### config.mk
export PLATFORM = asap7
export DESIGN_NAME = beat_gen
export DESIGN_NICKNAME = d
export VERILOG_FILES = /design/src/rtl/beat_gen.sv
export SDC_FILE = /design/constraint.sdc
export NUM_CORES = 1
export LEC_CHECK = 0
export ABC_AREA = 1
export BUFFER_PORTS_ARGS = -buffer_cell BUFx2_ASAP7_75t_R
export CORE_MARGIN = 1.5
export CORE_UTILIZATION = 40
export CORNER = TC
export CTS_CLUSTER_DIAMETER = 8
export DETAILED_ROUTE_END_ITERATION = 16
export PLACE_DENSITY = 0.72
export SETUP_SLACK_MARGIN = 20.0
export SKIP_LAST_GASP = 1
export SLEW_MARGIN = 10
export SYNTH_ARGS = -nofsm -noshare
export SYNTH_HDL_FRONTEND = slang
export SYNTH_SLANG_ARGS = --single-unit
### constraint.sdc
# times in ps, capacitances in fF
create_clock -name t3 -period 580 [get_ports t3]
set_input_delay 58 -clock t3 [delete_from_list [all_inputs] [get_ports t3]]
set_output_delay 58 -clock t3 [all_outputs]
set_load 3 [all_outputs]
### src/rtl/beat_gen.sv
// Beat timing generator for the hardwired controller: emits a one-hot W1/W2/W3
// sequence per instruction cycle and counts completed cycles.
module beat_gen #(
  parameter int CNT_W = 16
) (
  input  logic             t3,
  input  logic             clr,
  input  logic             qd,
  input  logic             step,
  input  logic             short,
  input  logic             long,
  input  logic             stop,
  output logic             w1,
  output logic             w2,
  output logic             w3,
  output logic             running,
  output logic             cycle_end,
  output logic [CNT_W-1:0] cycle_cnt
);

  localparam logic [1:0] IDLE = 2'd0;
  localparam logic [1:0] W1   = 2'd1;
  localparam logic [1:0] W2   = 2'd2;
  localparam logic [1:0] W3   = 2'd3;

  logic [1:0] state_r;
  logic [1:0] next_state_s;
  logic       qd_q_r;
  logic       start_r;
  logic       stop_pend_r;
  logic       halt_s;
  logic       last_beat_s;

  // Next-beat selection and last-beat detection
  always_comb begin
    next_state_s = state_r;
    last_beat_s  = 1'b0;
    halt_s       = stop | stop_pend_r | step;
    case (state_r)
      IDLE: begin
        if (start_r) next_state_s = W1;
        else         next_state_s = IDLE;
      end
      W1: begin
        if (short) begin
          last_beat_s = 1'b1;
          if (halt_s) next_state_s = IDLE;
          else        next_state_s = W1;
        end else begin
          next_state_s = W2;
        end
      end
      W2: begin
        if (long) begin
          next_state_s = W3;
        end else begin
          last_beat_s = 1'b1;
          if (halt_s) next_state_s = IDLE;
          else        next_state_s = W1;
        end
      end
      W3: begin
        last_beat_s = 1'b1;
        if (halt_s) next_state_s = IDLE;
        else        next_state_s = W1;
      end
      default: begin
        next_state_s = IDLE;
        last_beat_s  = 1'b0;
      end
    endcase
  end

  assign cycle_end = last_beat_s;

  // State, registered beat decode, start/stop tracking and cycle counter
  always_ff @(posedge t3 or posedge clr) begin
    if (clr) begin
      state_r     <= IDLE;
      w1          <= 1'b0;
      w2          <= 1'b0;
      w3          <= 1'b0;
      running     <= 1'b0;
      qd_q_r      <= 1'b0;
      start_r     <= 1'b0;
      stop_pend_r <= 1'b0;
      cycle_cnt   <= {CNT_W{1'b0}};
    end else begin
      state_r <= next_state_s;
      w1      <= (next_state_s == W1);
      w2      <= (next_state_s == W2);
      w3      <= (next_state_s == W3);
      running <= (next_state_s != IDLE);
      qd_q_r  <= qd;
      // A qd edge seen while running is dropped, not deferred to the next IDLE
      start_r <= qd & ~qd_q_r & (state_r == IDLE);
      if (next_state_s == IDLE) begin
        stop_pend_r <= 1'b0;
      end else if (stop && (state_r != IDLE)) begin
        stop_pend_r <= 1'b1;
      end else begin
        stop_pend_r <= stop_pend_r;
      end
      if (last_beat_s) begin
        cycle_cnt <= cycle_cnt + {{(CNT_W-1){1'b0}}, 1'b1};
      end else begin
        cycle_cnt <= cycle_cnt;
      end
    end
  end

endmodule

Word-level counts from Yosys, hierarchy flattened
Index checks and enable logic that the tools add are counted.
W data, S select, Z words.
- bitwise gates (word level): 5
- reduce and logical (&&, ||, !) cells: 6
- muxes and demuxes: 10
- equal/unequal tests: 6
- add/subtract/negate cells: 1
- operator list (operator ; count):
    $add A16 B1 Y16 const B ; 1
    $eq A2 B2 Y1 const B ; 4
    $pmux W2 S4 ; 1
    $mux W1 ; 6
    $reduce_bool A2 Y1 ; 3
    $eq A2 B1 Y1 const B ; 2
    $logic_not A2 Y1 ; 2
    $mux W2 ; 2
    $pmux W1 S3 ; 1
    $and A1 B1 Y1 ; 2
    $or A1 B1 Y1 ; 2
    $logic_and A1 B1 Y1 ; 1
    $not A1 Y1 ; 1
- bits of input ports: 7
- logic and storage cells: 37
- output and inout bits: 21
- register bits after elaboration: 25

Longest topological paths before layout
Gate-level depths: netlist (run 1).
- depth after elaboration: 7
- depth in mapped cells: 8
- gate-level depth less buffers: 8

Least setup slack after synthesis (run 1)
OpenSTA, ideal clock, no wires.
- kind: flip-flop to flip-flop
- start: reg state_r[0]
- end: reg cycle_cnt[6]
- clock period less this slack: 232.8 ps
- required time: 555.0 ps
- slack: 347.2 ps
- arrival time: 207.8 ps
- cell stages (with the launch flop): 6
- setup time: 25.0 ps
- path buffers: 1
- cells stage by stage: DFFASRHQNx1 AND2x4 AOI21x1 BUFx6f AND3x1 XOR2x1
- longest elaborated chain between the ends: 2
- elaborated cells between the ends (all ways): 4
- those cells by class: eq/ne (3); mux (1)
- ends and longest elaborated chain (item ; RTL line ; RTL):
    start, declared ; 26 ; logic [1:0] state_r;
    start signal, assigned ; 89 ; state_r <= next_state_s;
    $eq A2 B2 Y1 / $eq A2 B1 Y1 (equally long branches) ; 39 ; case (state_r)
    $pmux W1 S3 * ; 39 ;
    named net cycle_end ; 17 ; output logic cycle_end,
    end signal, assigned ; 87 ; cycle_cnt <= {CNT_W{1'b0}};
    end signal, assigned ; 105 ; cycle_cnt <= cycle_cnt + {{(CNT_W-1){1'b0}}, 1'b1};
    end signal, assigned ; 107 ; cycle_cnt <= cycle_cnt;
    end, declared ; 18 ; output logic [CNT_W-1:0] cycle_cnt
Mark *: on every way through the listed nets, which the timed path passes. The rest lies on a longest branch.
A chain may end at the register's enable or synchronous reset.

Worst setup path in the final report (run 1)
- start: reg state_r[0]
- end: out cycle_end
- longest elaborated chain between the ends: 2
- elaborated cells between the ends (all ways): 4
- those cells by class: eq/ne (3); mux (1)
- ends and longest elaborated chain (item ; RTL line):
    $eq A2 B2 Y1 / $eq A2 B1 Y1 (equally long branches) ; 39
    $pmux W1 S3 * ; 39
    end, declared ; 17
Mark *: on every way between the ends. The rest lies on a longest branch, timed or not.

==> results of run 1 <==
[metal layers]
| layer | wire length [um] | vias to the layer above |
|---|---|---|
| M2 | 103 | 607 |
| M6 | 0 | 0 |
| M7 | 0 | - |
| M5 | 10 | 0 |
| M4 | 26 | 18 |
| M1 | - | 438 |
| M3 | 138 | 48 |
[cell families (layout without fill, tap and decap cells)]
logic type / after synthesis / count (layout) / synth area share, %
other: 1 / 25 / 0.2309
DFF: 25 / 25 / 50.04
and+or+nand+nor: 46 / 46 / 26.71
buffers and inverters: 31 / 62 / 8.160
xor gates and xnor gates: 10 / 10 / 8.699
AOI/OAI and AO/OA: 10 / 10 / 6.159
[metrics by stage]
stage	std cells	hold WS, ps	setup WS [ps]
2_1_floorplan	147	47.62	347.2
3_3_place_gp	223	57.49	306.0
3_5_place_dp	223	58.34	302.4
4_1_cts	227	0.4540	244.5
5_1_grt	228	14.94	234.0
6_report	228	18.96	246.1
[flip-flops by register name, summed over array words and instances (netlist names)]
register     count
cycle_cnt       16
w2               1
w3               1
state_r          2
stop_pend_r      1
w1               1
start_r          1
qd_q_r           1
running          1
[worst min-delay path by stage]
| stage | from | cells past startpoint | end |
|---|---|---|---|
| 2_1_floorplan | qd | 0 | qd_q_r |
| 3_3_place_gp | qd_q_r | 1 | start_r |
| 3_5_place_dp | qd_q_r | 1 | start_r |
| 4_1_cts | qd | 1 | qd_q_r |
| 5_1_grt | qd | 2 | qd_q_r |
| 6_report | qd | 2 | qd_q_r |
[cell usage after synthesis (3+ instances only)]
| master | number | area, um2 |
|---|---|---|
| XOR2x1 | 3 | 0.5249 |
| NOR2x2 | 4 | 0.5832 |
| INVx1 | 25 | 1.094 |
| NOR2x1 | 12 | 1.050 |
| AND3x1 | 6 | 0.5249 |
| NAND2x1 | 7 | 0.6124 |
| AND2x2 | 4 | 0.3499 |
| DFFASRHQNx1 | 25 | 9.477 |
| XOR2x2 | 7 | 1.123 |
| INVx2 | 4 | 0.2333 |
| NAND2x2 | 6 | 0.8748 |
| AOI21x1 | 6 | 0.6998 |
[timing repair]
| action | 4_1_cts | 5_1_grt |
|---|---|---|
| hold buffers | 0 | 1 |
| hold endpoints to repair | 0 | 1 |
| setup endpoints to repair | 0 | 0 |
[power breakdown]
part	internal [W]	switching (W)	leakage (nW)
clock network	0.0000126	0.0000151	0.512
logic	0.0000306	0.0000433	11.9
registers	0.0000585	0.0000117	4.23
[final cells by class]
type                            instances  area (um2)  share of cell area [%]
Sequential cell                        25       9.477                   39.88
Multi-Input combinational cell         66       7.873                   33.13
Timing Repair Buffer                   28       2.041                   8.589
Tap cell                               50       1.458                   6.135
Inverter                               30       1.400                   5.890
Tie cell                               25       1.094                   4.601
Clock buffer                            4      0.4228                   1.779
==> metrics.txt, run 1 <==
Layout area overhead=25.48%; row cnt=25; max-cap viol count=0; Hold Crit Class=in2reg; Tcrit/Tclk final=57.57%; commonest non-fill, non-tap cell in the layout=BUFx2; Final min period=333.9 ps; CP Cell Sequence=AND2x4 > AOI21x1 > BUFx2; CTS tree=done; GR Util M4=1.849%; outcome=finished clean; total power=0.0001718 W; actual slew at the worst max-slew pin=202.6 ps; required time worst endpoint=522 ps; vias in the first global route=approximately 1.1k; beginning of the worst register-to-register path=state_r[0]; Routed wire per std cell=approximately 1.2 um; Final Skew=between 5 and 6 ps; placed wire-length estimate=about 230 um; Slew headroom=36.67%; Post-layout nets=186; core area=46.29 um2; Leakage=16.62 nW; Sink Count=25; setup bufs post-CTS=0; R2R setup slack=299 ps; grt M3 use=7.896%; fillers=258; ys flop type=DFFASRHQNx1; I/O Buffers=27; total number of vias=about 1.1k; final setup violation count=0; Synth Area per Inst=0.1540 um2; clock latency on the worst-skew pair=50 ps; synth unique cells=24; synthesized area=18.94 um2; post-place instance area=23.27 um2; Buf/Inv on CP=1; Routed Antenna Nets=0; Setup TNS=0 ps; Clk pin slew, worst setup/hold paths=43 ps; CTS buffer count=3; highest clock rate=between 2 and 3 GHz; critical path class=reg2out; number of synthesized register bits=25; Top Usage Layer GRT=M3; register area share after synthesis=50.04%; unrepaired setup endpoints after global routing=no; largest net degree at the start of global routing=26; R2R Path End=cycle_cnt[13]; Via density=between 4 and 5; synth warn=1; first-pass GRT wire length=472 um; share of cells above drive strength 1=35.39%; last element of the critical path=cycle_end; iteration count of the initial detailed-routing pass=2; endpoints failing hold=0; Die Wd=9.881 um; Antenna diodes=0; global route overflow=0; slowest CP cell=DFFASRHQNx1; routability cong.=just over 0.5; Post-Synthesis Cells=123; crit end category=output port; H-Tree Depth=1; CTS root buffer=BUFx2; Slew Viols, Final=0; Crit path depth=3; Die Area=97.63 um2; Crit path largest cell delay=86 ps; fin area=roughly 24 um2; GR Util M2=7.328%; final core occ=between 50% and 60%; io pins=28; Total Routed Length=279 um; DR iter-0 viols=26; Tot GR Track Use=3.766%; initial cell density of the core=40.91%; cts repair resizes=0; R2R depth=8; Die Y=9.881 um; Pwr Density=7228 mW/mm2; Worst Setup Start Kind=register; most frequent cells in the layout=BUFx2 (31), INVx1 (25), DFFASRHQNx1 (25), TIEHIx1 (25), NOR2x1 (12); WP data arrival=approximately 280 ps; CP top delay family=flip-flops; Remaining DRCs=0; CP Launch Point=state_r[0]; maximum VDD drop=roughly 1.3 mV; Longest Clk Path Bufs=2; Async SR Flop Fraction=100.0%; crit-path max FO=11
(Power assumes the default switching activity.)
==> run 2: changes to the inputs <==
- ABC_AREA: 1 -> 0
- PLACE_DENSITY: 0.72 -> 0.75
- clock period: 580 -> 272 ps (I/O delays scaled with it)
==> metrics.txt, run 2 <==
Tcrit/Tclk final=99.89%; Antenna diodes=0 (unchanged); vias in the first global route=1141 (+6.9%); Crit path largest cell delay=68 ps (-17 ps); initial cell density of the core=41.76% (+0.85 points); Yosys top cell area share=56.87% (+6.8 points); maximum VDD drop=6.660 mV (+410%); io pins=28 (unchanged); Routed Antenna Nets=0 (unchanged); iteration count of the initial detailed-routing pass=2 (unchanged); unrepaired setup endpoints after global routing=yes; Yosys top cell by area=DFFASRHQNx1; Clk pin slew, worst setup/hold paths=45 ps (+2 ps); synthesized area=16.67 um2 (-12%); placed wire-length estimate=242.7 um (+3.5%); Routed wire per std cell=1.326 um (+8.4%); commonest non-fill, non-tap cell in the layout=BUFx2; row cnt=23 (-8.0%); CTS root buffer=BUFx2; largest net degree at the start of global routing=26 (unchanged); largest cells by area after synthesis=DFFASRHQNx1 (57%), XNOR2x2 (7.7%), INVx1 (7.3%); beginning of the worst register-to-register path=cycle_cnt[4]; max-cap viol count=0 (unchanged); actual slew at the worst max-slew pin=206.6 ps (+3.976 ps); Setup WS post-layout=0.3107 ps (-245.8 ps); critical path class=reg2reg; share of cells above drive strength 1=40.45% (+5.1 points); fin area=22.91 um2 (-3.6%); Die Wd=9.454 um (-4.3%); Pwr Density=21250 mW/mm2 (+190%); pre-CTS worst setup slack=-6.018 ps (-308.5 ps); Synth Area per Inst=0.1572 um2 (+2.1%); max reg flops=16 (unchanged); Final Skew=5.393 ps (-0.3756 ps); R2R setup slack=0.3 ps (-298 ps); global route overflow=0 (unchanged); R2R depth=5 (-3); crit end category=register; most frequent cells in the layout=BUFx2 (34), INVx1 (27), DFFASRHQNx1 (25), TIEHIx1 (25), BUFx3 (13); Worst Setup Start Kind=register; Longest Clk Path Bufs=2 (unchanged); synth warn=1 (unchanged); H-Tree Depth=1 (unchanged); worst hold slack=5.719 ps (-13.24 ps); Slew Viols, Final=0 (unchanged); Post-Synthesis Cells=106 (-14%); Slew headroom=35.43% (-1.2 points); top cells by count, synth=INVx1 (28), DFFASRHQNx1 (25), OR3x1 (9); DR iter-0 viols=31 (+19%); core area=39.91 um2 (-14%); Buf/Inv on CP=0 (-1); crit-path max FO=7 (-4); most frequent cell after synthesis=INVx1; Hold Crit Class=in2reg; R2R Path End=cycle_cnt[11]; Die Area=89.38 um2 (-8.5%); Leakage=16.30 nW (-1.9%); hold path depth=3 (+1); Remaining DRCs=0 (unchanged); worst hold path startpoint=stop; clock latency on the worst-skew pair=51 ps (about the same); number of synthesized register bits=25 (unchanged); synth unique cells=22 (-8.3%); routability cong.=0.4949 (-2.4%); Total Routed Length=297 um (+6.5%); WP data arrival=305 ps (+30 ps); CP Cell Sequence=OR3x1 > OR4x1 > OR4x2 > OR4x1 > XNOR2x1; Die Y=9.454 um (-4.3%); Async SR Flop Fraction=100.0% (unchanged); slowest CP cell=DFFASRHQNx1; CTS tree=done; Post-layout nets=186 (unchanged); total number of vias=1144 (+3.0%); final setup violation count=0 (unchanged); I/O Buffers=27 (unchanged); Largest regs=cycle_cnt: 16 flops, state_r: 2 flops; register area share after synthesis=56.87% (+6.8 points); required time worst endpoint=306 ps (-216 ps); highest clock rate=around 3.7 GHz; Crit path top cell by count=OR4x1; endpoints failing hold=0 (unchanged); Tot GR Track Use=4.365% (+0.60 points); Sink Count=25 (unchanged); Hold Path End=stop_pend_r; first-pass GRT wire length=499 um (+5.7%); Layout area overhead=37.44%; post-place instance area=21.70 um2 (-6.8%); Most flops, register=cycle_cnt; outcome=finished clean; CTS buffer count=3 (unchanged); Final min period=271.7 ps; CP top delay family=simple AND/OR/NAND/NOR gates; Via density=5.107 (+4.8%); ys flop type=DFFASRHQNx1
## run 2: changes by cell type after synthesis, sizes merged, moves of 8 or more
cell and delta:
XOR2 -10, NOR2 -15, OR3 +8, NAND2 -11, XNOR2 +12
## run 2: logic make-up after synthesis
kind of cell,after synthesis,share of synthesized area (%)
buffers and inverters,30,8.661
and+or+nand+nor,27,15.22
DFF,25,56.87
xor gates and xnor gates,12,11.90
AOI/OAI and AO/OA,11,7.087
other,1,0.2625
## run 2: worst register-to-register path: stages, from the launching register on
cell         delay (ps)
DFFASRHQNx1          68
OR3x1                36
OR4x1                34
OR4x2                56
OR4x1                46
XNOR2x1              14
## run 2: what timing repair did
| item | CTS | global route |
|---|---|---|
| endpoints found under the setup margin | 11 | 12 |
| hold endpoints to repair | 5 | 2 |
| pin swaps | 6 | 6 |
| hold buffers | 4 | 1 |
| setup buffers | 3 | 1 |
| gates resized for setup | 1 | 6 |
## run 2: worst max path at each step
stage | start | to | slack [ps] | cells after the start
finish | cycle_cnt[4] | cycle_cnt[11] | 0.3 | 5
global route | cycle_cnt[4] | cycle_cnt[11] | -5 | 5
CTS | cycle_cnt[5] | cycle_cnt[11] | 2 | 5
detailed placement | cycle_cnt[4] | cycle_cnt[11] | -6 | 5
global placement | cycle_cnt[5] | cycle_cnt[11] | 0.8 | 5
floorplan | cycle_cnt[4] | cycle_cnt[11] | -8 | 6
## run 2: metrics by stage
stage	TNS (ps)	std cells	utilization, %	power (W)
after floorplan	-11.93	130	-	0.0003457
after global placement	0	211	54.37	0.0004220
after detailed placement	-6.574	211	54.37	0.0004276
after CTS	0	222	56.56	0.0004791
after global routing	-5.310	224	57.40	0.0005071
final	0	224	57.40	0.0004868
## run 2: metal layers
| metal | vias to the layer above | track usage, % | routed length (um) |
|---|---|---|---|
| M5 | 0 | 1.905 | 13 |
| M6 | 0 | 0 | 0 |
| M3 | 68 | 9.030 | 152 |
| M1 | 440 | - | - |
| M4 | 17 | 1.746 | 26 |
| M7 | - | 0 | 0 |
| M2 | 619 | 8.611 | 105 |
## run 2: cell type report
cell class / instances / area [um2]
clock buffers: 3 / 0.2187
repair buffers: 46 / 3.689
flip-flops and latches: 25 / 9.477
well taps: 46 / 1.341
tie cells: 25 / 1.094
inverters: 28 / 1.268
fillers: 217 / 17.00
multi-input cells: 50 / 5.730
clock inverters: 1 / 0.08748
## run 2: report_power, final
group | leakage [nW] | switching (W) | total, W | internal, W
logic | 11.5 | 0.000131 | 0.000260 | 0.000129
clock network | 0.307 | 0.0000342 | 0.0000476 | 0.0000133
registers | 4.47 | 0.0000229 | 0.000179 | 0.000156
